[src/rtl/mirfak_id_skid_stage.sv]
`default_nettype none
// +--------------------------------------------------------------------------+
// | mirfak_id_skid_stage                                                     |
// | ID/EX boundary: operand bypass, branch resolve, 2-entry skid to EX.      |
// | Rev 1.0                                                                  |
// +--------------------------------------------------------------------------+
module mirfak_id_skid_stage #(
  parameter int XLEN   = 32,
  parameter int NFWD   = 3,
  parameter int CTRL_W = 32,
  parameter int SELW   = 3
) (
  input  logic                   clk_i,
  input  logic                   rst_ni,
  input  logic                   flush_i,
  input  logic                   id_valid_i,
  output logic                   id_ready_o,
  input  logic [XLEN-1:0]        id_pc_i,
  input  logic [31:0]            id_instruction_i,
  input  logic [XLEN-1:0]        id_imm_i,
  input  logic [XLEN-1:0]        id_rs1_data_i,
  input  logic [XLEN-1:0]        id_rs2_data_i,
  input  logic [NFWD*XLEN-1:0]   id_fwd_data_i,
  input  logic [SELW-1:0]        id_fwd_a_sel_i,
  input  logic [SELW-1:0]        id_fwd_b_sel_i,
  input  logic [1:0]             id_sel_op_a_i,
  input  logic [1:0]             id_sel_op_b_i,
  input  logic [2:0]             id_br_op_i,
  input  logic                   id_is_jalr_i,
  input  logic [CTRL_W-1:0]      id_control_i,
  output logic                   ex_valid_o,
  input  logic                   ex_ready_i,
  output logic [XLEN-1:0]        ex_pc_o,
  output logic [XLEN-1:0]        ex_operand_a_o,
  output logic [XLEN-1:0]        ex_operand_b_o,
  output logic [XLEN-1:0]        ex_store_data_o,
  output logic [31:0]            ex_instruction_o,
  output logic [CTRL_W-1:0]      ex_control_o,
  output logic                   ex_exception_o,
  output logic [XLEN-1:0]        ex_mtval_o,
  output logic                   take_branch_o,
  output logic [XLEN-1:0]        pc_bj_target_o
);

  localparam logic [31:0] C_NOP      = 32'h00000013;
  localparam logic [2:0]  C_BR_NONE  = 3'd0;
  localparam logic [2:0]  C_BR_BEQ   = 3'd1;
  localparam logic [2:0]  C_BR_BNE   = 3'd2;
  localparam logic [2:0]  C_BR_JUMP  = 3'd3;
  localparam logic [2:0]  C_BR_BLT   = 3'd4;
  localparam logic [2:0]  C_BR_BGE   = 3'd5;
  localparam logic [2:0]  C_BR_BLTU  = 3'd6;
  localparam logic [2:0]  C_BR_BGEU  = 3'd7;

  typedef struct packed {
    logic [XLEN-1:0]   pc;
    logic [XLEN-1:0]   op_a;
    logic [XLEN-1:0]   op_b;
    logic [XLEN-1:0]   store;
    logic [31:0]       instr;
    logic [CTRL_W-1:0] ctrl;
    logic              exc;
    logic [XLEN-1:0]   mtval;
  } bundle_t;

  function automatic bundle_t f_rst_bundle();
    bundle_t b;
    b       = '0;
    b.instr = C_NOP;
    return b;
  endfunction

  logic [XLEN-1:0] w_byp [NFWD];
  logic [XLEN-1:0] w_fwd_a;
  logic [XLEN-1:0] w_fwd_b;
  logic [XLEN-1:0] w_op_a;
  logic [XLEN-1:0] w_op_b;
  logic [XLEN-1:0] w_jalr_sum;
  logic [XLEN-1:0] w_target;
  logic            w_eq;
  logic            w_lt;
  logic            w_ltu;
  logic            w_cond;
  logic            w_accept;
  logic            w_transfer;
  logic            w_misaligned;
  bundle_t         w_new;

  logic            r_main_valid;
  logic            r_skid_valid;
  bundle_t         r_main;
  bundle_t         r_skid;

  generate
    for (genvar k = 0; k < NFWD; k++) begin : g_byp
      assign w_byp[k] = id_fwd_data_i[k*XLEN +: XLEN];
    end
  endgenerate

  // Out-of-range selects leave the operand undefined rather than aliasing a source.
  always_comb begin
    w_fwd_a = (id_fwd_a_sel_i == '0) ? id_rs1_data_i : 'x;
    w_fwd_b = (id_fwd_b_sel_i == '0) ? id_rs2_data_i : 'x;
    for (int k = 0; k < NFWD; k++) begin
      if (id_fwd_a_sel_i == SELW'(k + 1)) w_fwd_a = w_byp[k];
      if (id_fwd_b_sel_i == SELW'(k + 1)) w_fwd_b = w_byp[k];
    end
  end

  always_comb begin
    w_op_a = w_fwd_a;
    case (id_sel_op_a_i)
      2'd0:    w_op_a = w_fwd_a;
      2'd1:    w_op_a = id_pc_i;
      2'd2:    w_op_a = id_pc_i + XLEN'(4);
      default: w_op_a = '0;
    endcase
  end

  always_comb begin
    w_op_b = w_fwd_b;
    case (id_sel_op_b_i)
      2'd0:    w_op_b = w_fwd_b;
      2'd1:    w_op_b = id_imm_i;
      2'd2:    w_op_b = XLEN'(4);
      default: w_op_b = '0;
    endcase
  end

  assign w_eq  = (w_fwd_a == w_fwd_b);
  assign w_lt  = ($signed(w_fwd_a) < $signed(w_fwd_b));
  assign w_ltu = (w_fwd_a < w_fwd_b);

  always_comb begin
    w_cond = 1'b0;
    case (id_br_op_i)
      C_BR_NONE: w_cond = 1'b0;
      C_BR_BEQ:  w_cond = w_eq;
      C_BR_BNE:  w_cond = !w_eq;
      C_BR_JUMP: w_cond = 1'b1;
      C_BR_BLT:  w_cond = w_lt;
      C_BR_BGE:  w_cond = !w_lt;
      C_BR_BLTU: w_cond = w_ltu;
      C_BR_BGEU: w_cond = !w_ltu;
      default:   w_cond = 1'b0;
    endcase
  end

  assign w_jalr_sum = w_fwd_a + id_imm_i;
  assign w_target   = id_is_jalr_i ? {w_jalr_sum[XLEN-1:1], 1'b0} : (id_pc_i + id_imm_i);

  assign w_accept     = id_valid_i && id_ready_o && !flush_i;
  assign w_transfer   = r_main_valid && ex_ready_i;
  assign w_misaligned = take_branch_o && (w_target[1:0] != 2'b00);

  assign take_branch_o  = w_accept && w_cond;
  assign pc_bj_target_o = w_target;

  always_comb begin
    w_new       = '0;
    w_new.pc    = id_pc_i;
    w_new.op_a  = w_op_a;
    w_new.op_b  = w_op_b;
    w_new.store = w_fwd_b;
    w_new.instr = id_instruction_i;
    w_new.ctrl  = id_control_i;
    w_new.exc   = w_misaligned;
    w_new.mtval = w_misaligned ? w_target : '0;
  end

  // Skid refills main on transfer; ready only depends on the registered skid bit.
  always_ff @(posedge clk_i) begin
    if (!rst_ni) begin
      r_main_valid <= 1'b0;
      r_skid_valid <= 1'b0;
      r_main       <= f_rst_bundle();
      r_skid       <= f_rst_bundle();
    end else if (flush_i) begin
      r_main_valid <= 1'b0;
      r_skid_valid <= 1'b0;
    end else if (w_transfer) begin
      if (r_skid_valid) begin
        r_main       <= r_skid;
        r_main_valid <= 1'b1;
        r_skid_valid <= 1'b0;
      end else if (w_accept) begin
        r_main       <= w_new;
        r_main_valid <= 1'b1;
      end else begin
        r_main_valid <= 1'b0;
      end
    end else if (w_accept) begin
      if (!r_main_valid) begin
        r_main       <= w_new;
        r_main_valid <= 1'b1;
      end else begin
        r_skid       <= w_new;
        r_skid_valid <= 1'b1;
      end
    end
  end

  assign id_ready_o       = !r_skid_valid;
  assign ex_valid_o       = r_main_valid;
  assign ex_pc_o          = r_main.pc;
  assign ex_operand_a_o   = r_main.op_a;
  assign ex_operand_b_o   = r_main.op_b;
  assign ex_store_data_o  = r_main.store;
  assign ex_instruction_o = r_main.instr;
  assign ex_control_o     = r_main.ctrl;
  assign ex_exception_o   = r_main.exc;
  assign ex_mtval_o       = r_main.mtval;

  a_fwd_sel_range: assert property (@(posedge clk_i) disable iff (!rst_ni)
    (id_valid_i && id_ready_o) |-> ((id_fwd_a_sel_i <= SELW'(NFWD)) && (id_fwd_b_sel_i <= SELW'(NFWD))))
    else $error("forward select out of range");

  a_branch_gate: assert property (@(posedge clk_i) disable iff (!rst_ni)
    take_branch_o |-> (id_ready_o && !flush_i))
    else $error("redirect while not accepting");

  a_stall_stable: assert property (@(posedge clk_i) disable iff (!rst_ni)
    (ex_valid_o && !ex_ready_i && !flush_i) |=> (r_main == $past(r_main)))
    else $error("bundle changed under stall");

endmodule
`default_nettype wire

[config.mk]
export PLATFORM = ihp-sg13g2
export DESIGN_NAME = mirfak_id_skid_stage
export DESIGN_NICKNAME = d
export VERILOG_FILES = /design/src/rtl/mirfak_id_skid_stage.sv
export SDC_FILE = /design/constraint.sdc
export NUM_CORES = 1
export LEC_CHECK = 0
export ABC_CLOCK_PERIOD_IN_PS = 2800
export BUFFER_PORTS_ARGS = -buffer_cell sg13g2_buf_2
export CAP_MARGIN = 20
export CELL_PAD_IN_SITES_DETAIL_PLACEMENT = 2
export CELL_PAD_IN_SITES_GLOBAL_PLACEMENT = 2
export CORE_ASPECT_RATIO = 1.1
export CORE_MARGIN = 20
export CORE_UTILIZATION = 36
export DETAILED_ROUTE_END_ITERATION = 8
export GPL_TIMING_DRIVEN = 0
export PLACE_DENSITY = 0.82
export SLEW_MARGIN = 25
export SYNTH_ARGS = -nofsm -noshare
export SYNTH_HDL_FRONTEND = slang
export SYNTH_SLANG_ARGS = --single-unit
[constraint.sdc]
create_clock -name clk_i -period 2.8 [get_ports clk_i]
set_input_delay 0.14 -clock clk_i [delete_from_list [all_inputs] [get_ports clk_i]]
set_output_delay 0.14 -clock clk_i [all_outputs]
set_load 0.01 [all_outputs]
Word level (Yosys, flattened, before mapping)
Cells that the tools add are included.

Add/subtract/negate cells: 3. Multiply operators: 0. Divide/modulo/power cells: 0. Magnitude comparators: 2. Equality and inequality tests: 19. Shift operators: 0. Mux-type cells: 22. Bitwise logic cells: 3. Reductions and logical operators: 23.

Operators with widths (count): $mux W225 (5); $mux W32 (10); $pmux W32 S3 (2); $add A32 B32 Y32 (2); $lt A32 B32 Y1 (2); $add A32 B3 Y32 const B (1); $eq A32 B32 Y1 (1); $eq A3 B2 Y1 const B (6); $eq A3 B3 Y1 const B (4); $eq A3 B1 Y1 const B (3); $logic_not A3 Y1 (3); $pmux W1 S8 (1); $reduce_and A4 Y1 (2); $reduce_bool A2 Y1 (3); $logic_and A1 B1 Y1 (5); $logic_not A1 Y1 (5); $eq A2 B1 Y1 const B (2); $eq A2 B2 Y1 const B (2); $logic_not A2 Y1 (2); $mux W1 (4); $not A1 Y1 (3); $reduce_or A3 Y1 (1); $ne A2 B2 Y1 const B (1); $reduce_and A2 Y1 (1); $reduce_or A2 Y1 (1).

Register bits after elaboration: 452. Latch bits: 0. RAM bits: 0. Memory bits (read-only): 0. Output and inout port bits: 260. Memories: 0.

Logic depth before layout (Yosys ltp)
Gate-level depths: netlist of run 1.

Word-level depth: 14. Mapped depth: 24.

Worst setup path before layout of run 1
OpenSTA, ideal clock, no wires.

Path kind: input -> register. Start: input id_fwd_b_sel_i[1]. End: register r_main (netlist bit ex_mtval_o[20]). Library setup time: 128 ps. Arrival: 2349 ps. Required time: 2672 ps. Slack: 323 ps. Cell stages on the path: 22. Path buffers: 8. Path through: buf_8 buf_4 buf_4 mux2_1 a221oi_1 buf_2 xor2_1 nand4_1 nor4_1 nand3b_1 buf_1 nor4_1 mux2_1 nand2b_1 o21ai_1 o21ai_1 buf_2 nor2_2 buf_8 buf_4 a22oi_1 a21oi_1.

Cells in the longest elaborated chain, start to end: 13.

RTL lines: start, declared (RTL line 25) `input logic [SELW-1:0] id_fwd_b_sel_i,`; $eq A3 B1 Y1 (RTL line 106) `if (id_fwd_b_sel_i == SELW'(k + 1)) w_fwd_b = w_byp[k];`; $mux W32 (2 in series) (RTL line 106); $mux W32 * (RTL line 106); $lt A32 B32 Y1 (tied with other cells) (RTL line 132) `assign w_ltu = (w_fwd_a < w_fwd_b);`; $logic_not A1 Y1 (on tied branches) (RTL line 144, 139, 142); $pmux W1 S8 * (RTL line 136) `case (id_br_op_i)`; $logic_and A1 B1 Y1 * (RTL line 156) `assign take_branch_o = w_accept && w_cond;`; $logic_and A1 B1 Y1 * (RTL line 154) `assign w_misaligned = take_branch_o && (w_target[1:0] != 2'b00);`; $mux W32 * (RTL line 168) `w_new.mtval = w_misaligned ? w_target : '0;`; $mux W225 (on tied branches) (RTL line 193, 186); $mux W225 (on tied branches) (RTL line 192, 182); $mux W225 * (RTL line 181) `end else if (w_transfer) begin`; end signal, assigned (RTL line 183) `r_main <= r_skid;`; end signal, assigned (RTL line 187) `r_main <= w_new;`; end signal, assigned (RTL line 194) `r_main <= w_new;`; end, declared (RTL line 91) `bundle_t r_main;`.

Mark *: on every way between the ends. The rest lies on a longest branch, timed or not. The select of a mux whose other input is x is not followed. A chain may end at the register's enable or synchronous reset.

Worst setup path after layout of run 1
Start: input id_fwd_a_sel_i[1]. End: register r_main (netlist bit ex_mtval_o[2]).

Cells in the longest elaborated chain, start to end: 13.

RTL lines: start, declared (RTL line 24) `input logic [SELW-1:0] id_fwd_a_sel_i,`; $eq A3 B1 Y1 (RTL line 105) `if (id_fwd_a_sel_i == SELW'(k + 1)) w_fwd_a = w_byp[k];`; $mux W32 (2 in series) (RTL line 105); $mux W32 * (RTL line 105); $lt A32 B32 Y1 (tied with other cells) (RTL line 132); $logic_not A1 Y1 (on tied branches) (RTL line 144, 139, 142); $pmux W1 S8 (RTL line 136); $logic_and A1 B1 Y1 (RTL line 156); $logic_and A1 B1 Y1 (RTL line 154); $mux W32 * (RTL line 168); $mux W225 (on tied branches) (RTL line 193, 186); $mux W225 (on tied branches) (RTL line 192, 182); $mux W225 * (RTL line 181).

Marked as above.

==> impl_metrics.ini, run 1 <==
[worst_setup_path]
startpoint_type = input port
critPathLaunch = id_fwd_a_sel_i[1]
critical-path-max-stage-delay_ns = 0.30
cp_common_cell = buf_16
critPathKind = in2reg
required_ns = 3.00
critPathArrivalTime_ns = 3.75
worstPathMaxFanout = 8
r2r-start = ex_valid_o$_SDFFE_PP0P_
crit_slowest_cell = o21ai_1
timing.critical_path.to_type = flip-flop

[run]
maxCapViolCount = 0

[detailed_routing]
wl_per_cell_microns = 42.95
drt_iter0_markers = 3290
firstDrtPassIters = 5
routed_wl_microns = 249000
drcViolationCount = 0
via_count = 37160
ant_nets = 0
vias_per_cell = 6.411

[place]
hpwl_microns = 196500
port_buffers = 499
place_congestion = 0.5439
pre_cts_slack_ns = -2.111

[power_and_ir_drop]
clkPwrFrac_pct = 33.5
p_per_area_nw_per_um2 = 258.5
p_leak_nw = 5060
power_frac_seq_pct = 46.6
peakVddDrop_mv = 11.30
power_switching_share_pct = 23.81
p_sw_mw = 4.611
intPower_mw = 14.75
p_comb_share_pct = 19.9

[clock_network]
numCtsBuffers = 74
cts_root_buf = buf_16
cts_tree = done
htree_levels = 4
clock_latency_ns = 0.35
clkTransAtPathRegs_ns = 0.03
cts.sinks = 452
clk_path_buf_depth = 3

[timing]
max_freq_mhz = 282.1
setup_ws_ns = -0.7442
slew_headroom_pct = 78.26
drv_fanout = 3
setup_viol = 93
skew_ns = 0.02989
rsz0062_at_grt = yes
period_needed_ns = 3.544
hold_violations = 0
period_share_pct = 126.6
slew_viol_final = 0
worstMarginPinSlew_ns = 0.5450

[run_status]
outcome = finished with violations
violations = max-fanout violations, negative setup slack

[die]
die_w_microns = 412.7
die_height_microns = 450.0
dieArea_sq_um = 185700
rows = 107
io_pins = 567
tapCellCount = 0
design.core.area_sq_um = 150700
initial_utilization_pct = 36.51

[cells_and_area]
syn2layout_area_growth_pct = 36.22
finalNetCount = 6095
num-fill-cells = 10050
final_util_pct = 49.73
drive_above_1_share_pct = 17.76

[synthesis]
syn_inst = 4138
synth_cell_types = 40
ys_ff_latch = 452
ys_seq_area_share_pct = 40.26
avgSynthCellArea_sq_um = 13.29
synth-main-ff-cell = dfrbpq_1
netlist_area_sq_um = 55000
yosysWarnings = 1

[global_routing]
grt_usage_pct = 16.05
grt_first_pass_wirelength_microns = 327400
grt_max_degree = 17
antenna_found_initial = 4
grt_overflow = 0
first_global_vias = 35890

[hold_path]
worst_hold_path_type = in2reg
min_from = id_pc_i[5]
registers in the layout, indices dropped and copies added (netlist names):
name              flops
ex_control_o         32
ex_exception_o        1
ex_instruction_o     32
ex_mtval_o           32
ex_operand_a_o       32
ex_operand_b_o       32
ex_pc_o              32
ex_store_data_o      32
ex_valid_o            1
r_skid              225
r_skid_valid          1
metrics by stage:
stage | setup TNS (ns) | hold WS (ns) | power, mW | cells | area, sq um
after floorplan | 0 | 0.2458 | 10.63 | 4589 | 58270
after global placement | -53.99 | 0.2781 | 11.82 | 5088 | 62800
after detailed placement | -156.57 | 0.2844 | 12.00 | 5409 | 65130
after CTS | -19.16 | 0.02068 | 18.75 | 5673 | 72260
after global routing | -53.35 | 0.01495 | 19.83 | 5795 | 74910
final | -51.08 | 0.1539 | 19.37 | 5797 | 74920
cells by family after synthesis:
logic type	after synthesis	share of synthesized area, %
XOR/XNOR	109	2.877
AO/OA/AOI/OAI	1148	20.08
AND/OR/NAND/NOR	1819	26.53
buffers and inverters	546	8.162
multiplexers	63	2.078
other	1	0.01320
flip-flops	452	40.26
synthesized netlist by cell type (4+ instances only):
cell type / number / area share (%)
nand2_2: 4 / 0.079
dfrbpq_1: 452 / 40
or4_1: 6 / 0.16
inv_1: 74 / 0.73
nand3_1: 82 / 1.4
nor4_1: 14 / 0.28
mux2_1: 63 / 2.1
xnor2_1: 88 / 2.3
a22oi_1: 93 / 1.8
nand2b_1: 81 / 1.3
nor3_2: 6 / 0.18
buf_1: 340 / 4.5
and3_1: 13 / 0.30
o21ai_1: 285 / 4.7
or3_1: 11 / 0.25
or2_1: 35 / 0.58
nor2b_1: 40 / 0.66
buf_4: 34 / 0.90
nand4_1: 39 / 0.77
xor2_1: 21 / 0.55
nand2_1: 803 / 11
and2_1: 58 / 0.96
nor2_1: 498 / 6.6
buf_2: 81 / 1.3
a221oi_1: 58 / 1.5
and4_1: 5 / 0.13
buf_8: 14 / 0.60
a21oi_1: 673 / 11
nor3_1: 83 / 1.4
a21o_1: 36 / 0.83
nand3b_1: 36 / 0.83
routing by layer:
metal	part of all wire [%]	track usage, %	vias up	wire length [microns]
Metal3	43	25.15	1667	106200
Metal1	-	-	17120	-
Metal2	51	39.38	18340	126200
Metal5	0.16	0	-	388
Metal4	6.5	1.151	37	16190
timing repair:
action,in CTS,in global routing
setup buffers,121,137
gates resized for setup,213,231
pin swaps,84,155
hold endpoints to repair,89,4
setup endpoints to repair,108,105
hold buffers,67,4
cell usage in the layout, fill, tap and decap left out, types with 94 or more instances in the layout:
master	netlist	routed
nand2_1	803	769
buf_1	340	730
a21oi_1	673	624
buf_2	81	594
nor2_1	498	486
dfrbpq_1	452	452
tiehi	1	452
o21ai_1	285	285
buf_16	1	106
buf_8	14	94
final cells by class:
| cell class | count | area [sq um] | area share [%] |
|---|---|---|---|
| diodes | 2 | 10.89 | 0.01453 |
| plain buffers | 458 | 4295 | 5.732 |
| clock buffers | 81 | 3674 | 4.904 |
| clock inverters | 2 | 14.52 | 0.01937 |
| inverters | 76 | 439.1 | 0.5861 |
| multi-input cells | 3139 | 29020 | 38.73 |
| flip-flops and latches | 452 | 22140 | 29.55 |
| tie cells | 452 | 3280 | 4.378 |
| repair buffers | 1135 | 12050 | 16.08 |
worst paths after layout:
path | endpoint | slack [ns] | cells after the start
worst min-delay path | r_skid[198]$_SDFFE_PN0P_ | 0.15 | 4
worst max register to register | ex_operand_a_o[8]$_SDFFE_PN0P_ | 0.11 | 11
worst max-delay path | ex_mtval_o[2]$_SDFFE_PN0P_ | -0.74 | 31
worst min register to register | ex_operand_a_o[5]$_SDFFE_PN0P_ | 0.29 | 2
power by group through the flow:
| stage | sequential (mW) | clock (mW) | combinational [mW] |
|---|---|---|---|
| after CTS | 9.02 | 6.42 | 3.31 |
| after global placement | 9.08 | 0 | 2.74 |
| after floorplan | 9.11 | 0 | 1.52 |
| after detailed placement | 9.09 | 0 | 2.91 |
| final | 9.02 | 6.49 | 3.85 |
| after global routing | 9.03 | 6.72 | 4.08 |
worst max-delay path: cells and delay by family:
family / cells / cell delay (ns)
buf+inv: 16 / 1.47
compound gates: 7 / 1.05
xor+xnor: 2 / 0.27
simple gates: 6 / 0.80
No activity file was read; power rests on OpenSTA's default activity.
==> inputs of run 2 (changes only) <==
Settings changed: CELL_PAD_IN_SITES_DETAIL_PLACEMENT 2 to 0, CELL_PAD_IN_SITES_GLOBAL_PLACEMENT 2 to 1, CORE_UTILIZATION 36 to 40, PLACE_DENSITY 0.82 to 0.75.
==> run 2 against run 1 <==
Compared with the run above: the run still ends with max-fanout violations, negative setup slack unresolved; cell count up 0.78%; worst setup slack better by 0.30 ns; wire length down 14%.
==> impl_metrics.ini, run 2 (synthesis gave the netlist of run 1 again) <==
[run_status]
outcome = finished with violations
violations = max-fanout violations, negative setup slack

[clock_network]
numCtsBuffers = 74
clkTransAtPathRegs_ns = 0.02
clk_path_buf_depth = 3
clock_latency_ns = 0.34
cts.sinks = 452
cts_root_buf = buf_16
htree_levels = 4
cts_tree = done

[cells_and_area]
final_cell_mix = nand2_1, buf_1, a21oi_1
drive_above_1_share_pct = 17.26
largest_register = r_skid
finalNetCount = 6141
seq_area_sq_um = 22140
final_area_sq_um = 75480
largest_reg_flops = 225
final_common_cell = nand2_1
num-fill-cells = 7976
syn2layout_area_growth_pct = 37.24
multi_input_area_sq_um = 28890

[detailed_routing]
wl_metal4_microns = 15650
drcViolationCount = 0
firstDrtPassIters = 5
metal3WireLength_microns = 94140
wl_per_cell_microns = 36.71
via_count = 36190
drt_iter0_markers = 2870
routed_wl_microns = 214400
ant_nets = 0
wl_metal2_microns = 103100
vias_per_cell = 6.195

[worst_setup_path]
cp_common_cell = buf_16
startpoint_type = input port
worstPathMaxFanout = 8
timing.critical_path.to_type = flip-flop
required_ns = 3.00
critPathArrivalTime_ns = 3.45
critical-path-max-stage-delay_ns = 0.21
critPathKind = in2reg
crit_slowest_cell = or4_1
rr_worst_depth = 11

[global_routing]
grt_first_pass_wirelength_microns = 291500
grt_usage_pct = 15.80
first_global_vias = 33840
grt_overflow = 0
antenna_found_initial = 4
grt_max_degree = 17

[hold_path]
worst_hold_path_type = in2reg
hold_depth = 5

[timing]
hold_violations = 0
max_freq_mhz = 308.1
worstMarginPinSlew_ns = 0.4597
slew_viol_final = 0
skew_ns = 0.02188
setup_viol = 90
rsz0062_at_grt = yes
period_share_pct = 115.9
slew_headroom_pct = 81.67
drv_fanout = 2
period_needed_ns = 3.246
setup_ws_ns = -0.4457

[power_and_ir_drop]
clkPwrFrac_pct = 33.5
p_leak_nw = 4221
power_frac_seq_pct = 47.2
peakVddDrop_mv = 11.64
p_sw_mw = 4.366
intPower_mw = 14.76
p_comb_share_pct = 19.4
p_per_area_nw_per_um2 = 253.4
power_switching_share_pct = 22.83

[die]
rows = 102
die_w_microns = 393.6
design.core.area_sq_um = 136200
die_height_microns = 428.9
tapCellCount = 0
io_pins = 567
initial_utilization_pct = 40.38
dieArea_sq_um = 168800

[place]
pre_cts_slack_ns = -2.038
place_congestion = 0.5612
port_buffers = 499
hpwl_microns = 176900
place_area_sq_um = 65130

[run]
maxCapViolCount = 0
run 2: routing by layer:
metal	global-route usage, %	part of all wire (%)
Metal2	37.85	48
Metal4	0.7724	7.3
Metal5	0.2398	0.75
Metal3	25.50	44
run 2: what timing repair did:
action | in CTS | in global routing
hold buffers | 71 | 0
setup buffers | 205 | 110
endpoints found under the hold margin | 112 | 0
gates resized for setup | 333 | 130
pin swaps | 146 | 116
endpoints found under the setup margin | 97 | 168
run 2: worst max-delay path, delay by kind of cell:
family          cells  cell delay [ns]
xor+xnor            1             0.08
compound gates      6             0.75
simple gates        6             0.70
buf+inv            17             1.39
mux                 2             0.36
run 2: layout make-up:
class,instances,share of cell area (%)
Inverter,76,0.5793
Timing Repair Buffer,1181,16.75
Antenna cell,2,0.01442
Buffer,458,5.822
Clock buffer,81,4.867
Multi-Input combinational cell,3139,38.28
Clock inverter,1,0.01442
Tie cell,452,4.346
Sequential cell,452,29.33
run 2: path summary, 6_finish.rpt:
kind                                 end  slack [ns]                     from
max          ex_mtval_o[20]$_SDFFE_PN0P_       -0.45        id_fwd_a_sel_i[1]
min             ex_pc_o[18]$_SDFFE_PN0P_         0.1              id_pc_i[18]
max reg2reg  ex_mtval_o[25]$_SDFFE_PN0P_        0.27  ex_valid_o$_SDFFE_PP0P_
min reg2reg      r_skid[22]$_SDFFE_PN0P_        0.29  r_skid[22]$_SDFFE_PN0P_
run 2: power by group through the flow:
| stage | registers, mW | logic [mW] | clock network, mW |
|---|---|---|---|
| 2_1_floorplan | 9.11 | 1.52 | 0 |
| 5_1_grt | 9.03 | 3.95 | 6.67 |
| 6_report | 9.02 | 3.71 | 6.40 |
| 4_1_cts | 9.02 | 3.42 | 6.40 |
| 3_3_place_gp | 9.08 | 2.70 | 0 |
| 3_5_place_dp | 9.09 | 2.83 | 0 |
run 2: stage by stage:
step | instances | hold slack (ns) | setup TNS [ns] | utilization [%] | power [mW]
2_1_floorplan | 4589 | 0.2458 | 0 | - | 10.63
3_3_place_gp | 5088 | 0.2773 | -47.21 | 46.11 | 11.78
3_5_place_dp | 5409 | 0.2808 | -145.31 | 47.82 | 11.92
4_1_cts | 5757 | 0.008385 | -13.10 | 54.29 | 18.84
5_1_grt | 5841 | 0.04541 | -32.42 | 55.41 | 19.65
6_report | 5842 | 0.09733 | -23.63 | 55.42 | 19.13
==> inputs of run 3 (changes only) <==
Settings changed: ABC_CLOCK_PERIOD_IN_PS 2800 to 3010.
Clock period 2.8 ns to 3.01 ns, I/O delays scaled along.
==> run 3 against run 2 <==
Compared with the run above: the run still ends with max-fanout violations, negative setup slack unresolved; worst setup slack improved by 0.24 ns; critical path depth fell by 5; register-to-register slack improved by 0.11 ns; flip-flop and latch count did not move; worst hold slack improved by 0.0098 ns; first-iteration DRC count fell by 6.4%; final area fell by 2.2%; cell count fell by 1.5%; clock power fell by 7.0%; largest power group unchanged.
==> impl_metrics.ini, run 3 (synthesis gave the netlist of run 1 again) <==
[timing]
drv_fanout = 3
whs_ns = 0.1071
max_freq_mhz = 311.4
period_needed_ns = 3.212
skew_ns = 0.02645
rsz0062_at_grt = yes
hold_violations = 0
slew_viol_final = 0
setup_viol = 15
period_share_pct = 106.7
slew_headroom_pct = 80.79
setup_ws_ns = -0.2016
worstMarginPinSlew_ns = 0.4818

[cells_and_area]
final_area_sq_um = 73840
drive_above_1_share_pct = 16.24
final_cell_mix = nand2_1, buf_1, a21oi_1
syn2layout_area_growth_pct = 34.24
final_util_pct = 54.21
finalNetCount = 6053
largest_register = r_skid
largest_reg_flops = 225
final_common_cell = nand2_1
stdcell_count = 5755

[global_routing]
grt_usage_pct = 15.64
antenna_found_initial = 4
grt_overflow = 0
grt_max_degree = 17
grt_first_pass_wirelength_microns = 288300
first_global_vias = 33350

[worst_setup_path]
critical-path-max-stage-delay_ns = 0.25
required_ns = 2.86
timing.critical_path.to_type = primary output
cp_common_cell = buf_16
crit_slowest_cell = a22oi_1
crit_buf_inv = 13
critPathKind = in2out
critPathArrivalTime_ns = 3.06
startpoint_type = input port
critPathTopFamily = buffers and inverters
worstPathMaxFanout = 8

[clock_network]
cts.sinks = 452
clk_path_buf_depth = 3
cts_tree = done
clkTransAtPathRegs_ns = 0.02
clock_latency_ns = 0.34
numCtsBuffers = 74
htree_levels = 4
cts_root_buf = buf_16

[detailed_routing]
wl_per_cell_microns = 36.77
ant_nets = 0
via_count = 35630
drt_iter0_markers = 2687
wl_metal2_microns = 101800
metal3WireLength_microns = 94020
routed_wl_microns = 211600
vias_per_cell = 6.191
wl_metal4_microns = 14490
firstDrtPassIters = 5
drcViolationCount = 0

[power_and_ir_drop]
p_per_area_nw_per_um2 = 237.8
peakVddDrop_mv = 10.81
p_leak_nw = 4283

[place]
port_buffers = 499
place_congestion = 0.5612
pre_cts_slack_ns = -1.838
place_inst = 5409
place_area_sq_um = 65130
hpwl_microns = 176900

[hold_path]
worst_hold_path_type = in2reg

[die]
die_height_microns = 428.9
initial_utilization_pct = 40.38
design.core.area_sq_um = 136200
die_w_microns = 393.6
dieArea_sq_um = 168800
io_pins = 567
tapCellCount = 0
rows = 102

[run_status]
violations = max-fanout violations, negative setup slack
outcome = finished with violations

[run]
maxCapViolCount = 0
run 3: per-layer routing:
| layer | vias up | track usage, % | part of all wire [%] |
|---|---|---|---|
| Metal5 | - | 0.2801 | 0.61 |
| Metal4 | 77 | 0.7130 | 6.8 |
| Metal3 | 1685 | 25.33 | 44 |
| Metal2 | 16830 | 37.40 | 48 |
| Metal1 | 17040 | - | - |
run 3: power by group:
part / total (mW) / switching [mW] / internal, mW
Sequential: 8.39 / 0.0559 / 8.34
Combinational: 3.22 / 1.90 / 1.32
Clock: 5.95 / 2.03 / 3.91
run 3: repair_timing:
item                                   in CTS  in global routing
endpoints found under the hold margin     111                  0
pin swaps                                  94                116
setup buffers                             107                101
hold buffers                               70                  0
setup endpoints to repair                  94                 86
gates resized for setup                   210                148
run 3: per-stage QoR:
step,total power [mW],setup TNS [ns]
3_3_place_gp,10.96,-29.48
3_5_place_dp,11.09,-124.51
4_1_cts,17.31,-0.2326
6_report,17.56,-0.9652
5_1_grt,18.05,-7.003
2_1_floorplan,9.884,0
run 3: cell type report:
type                            instances  area (sq um)
Fill cell                            8077         62370
Multi-Input combinational cell       3139         28710
Sequential cell                       452         22140
Timing Repair Buffer                 1090         11130
Buffer                                461          4433
Clock buffer                           81          3674
Tie cell                              452          3280
Inverter                               76         433.6
Antenna cell                            3         16.33
Clock inverter                          1         10.89
run 3: path summary, 6_finish.rpt:
kind | startpoint | endpoint | slack (ns) | depth (start not counted)
setup reg to reg | r_skid_valid$_SDFFE_PP0P_ | r_skid[23]$_SDFFE_PN0P_ | 0.38 | 13
hold / removal | id_pc_i[18] | ex_pc_o[18]$_SDFFE_PN0P_ | 0.11 | 5
setup / recovery | id_fwd_a_sel_i[1] | pc_bj_target_o[31] | -0.20 | 27
hold reg to reg | r_skid[21]$_SDFFE_PN0P_ | r_skid[21]$_SDFFE_PN0P_ | 0.29 | 2
run 3: tightest hold or removal path, cell delays in order:
cell and delay [ns]:
buf_2 0.07, nand2_1 0.04, a21oi_1 0.06, a21oi_1 0.05, nor2_1 0.03
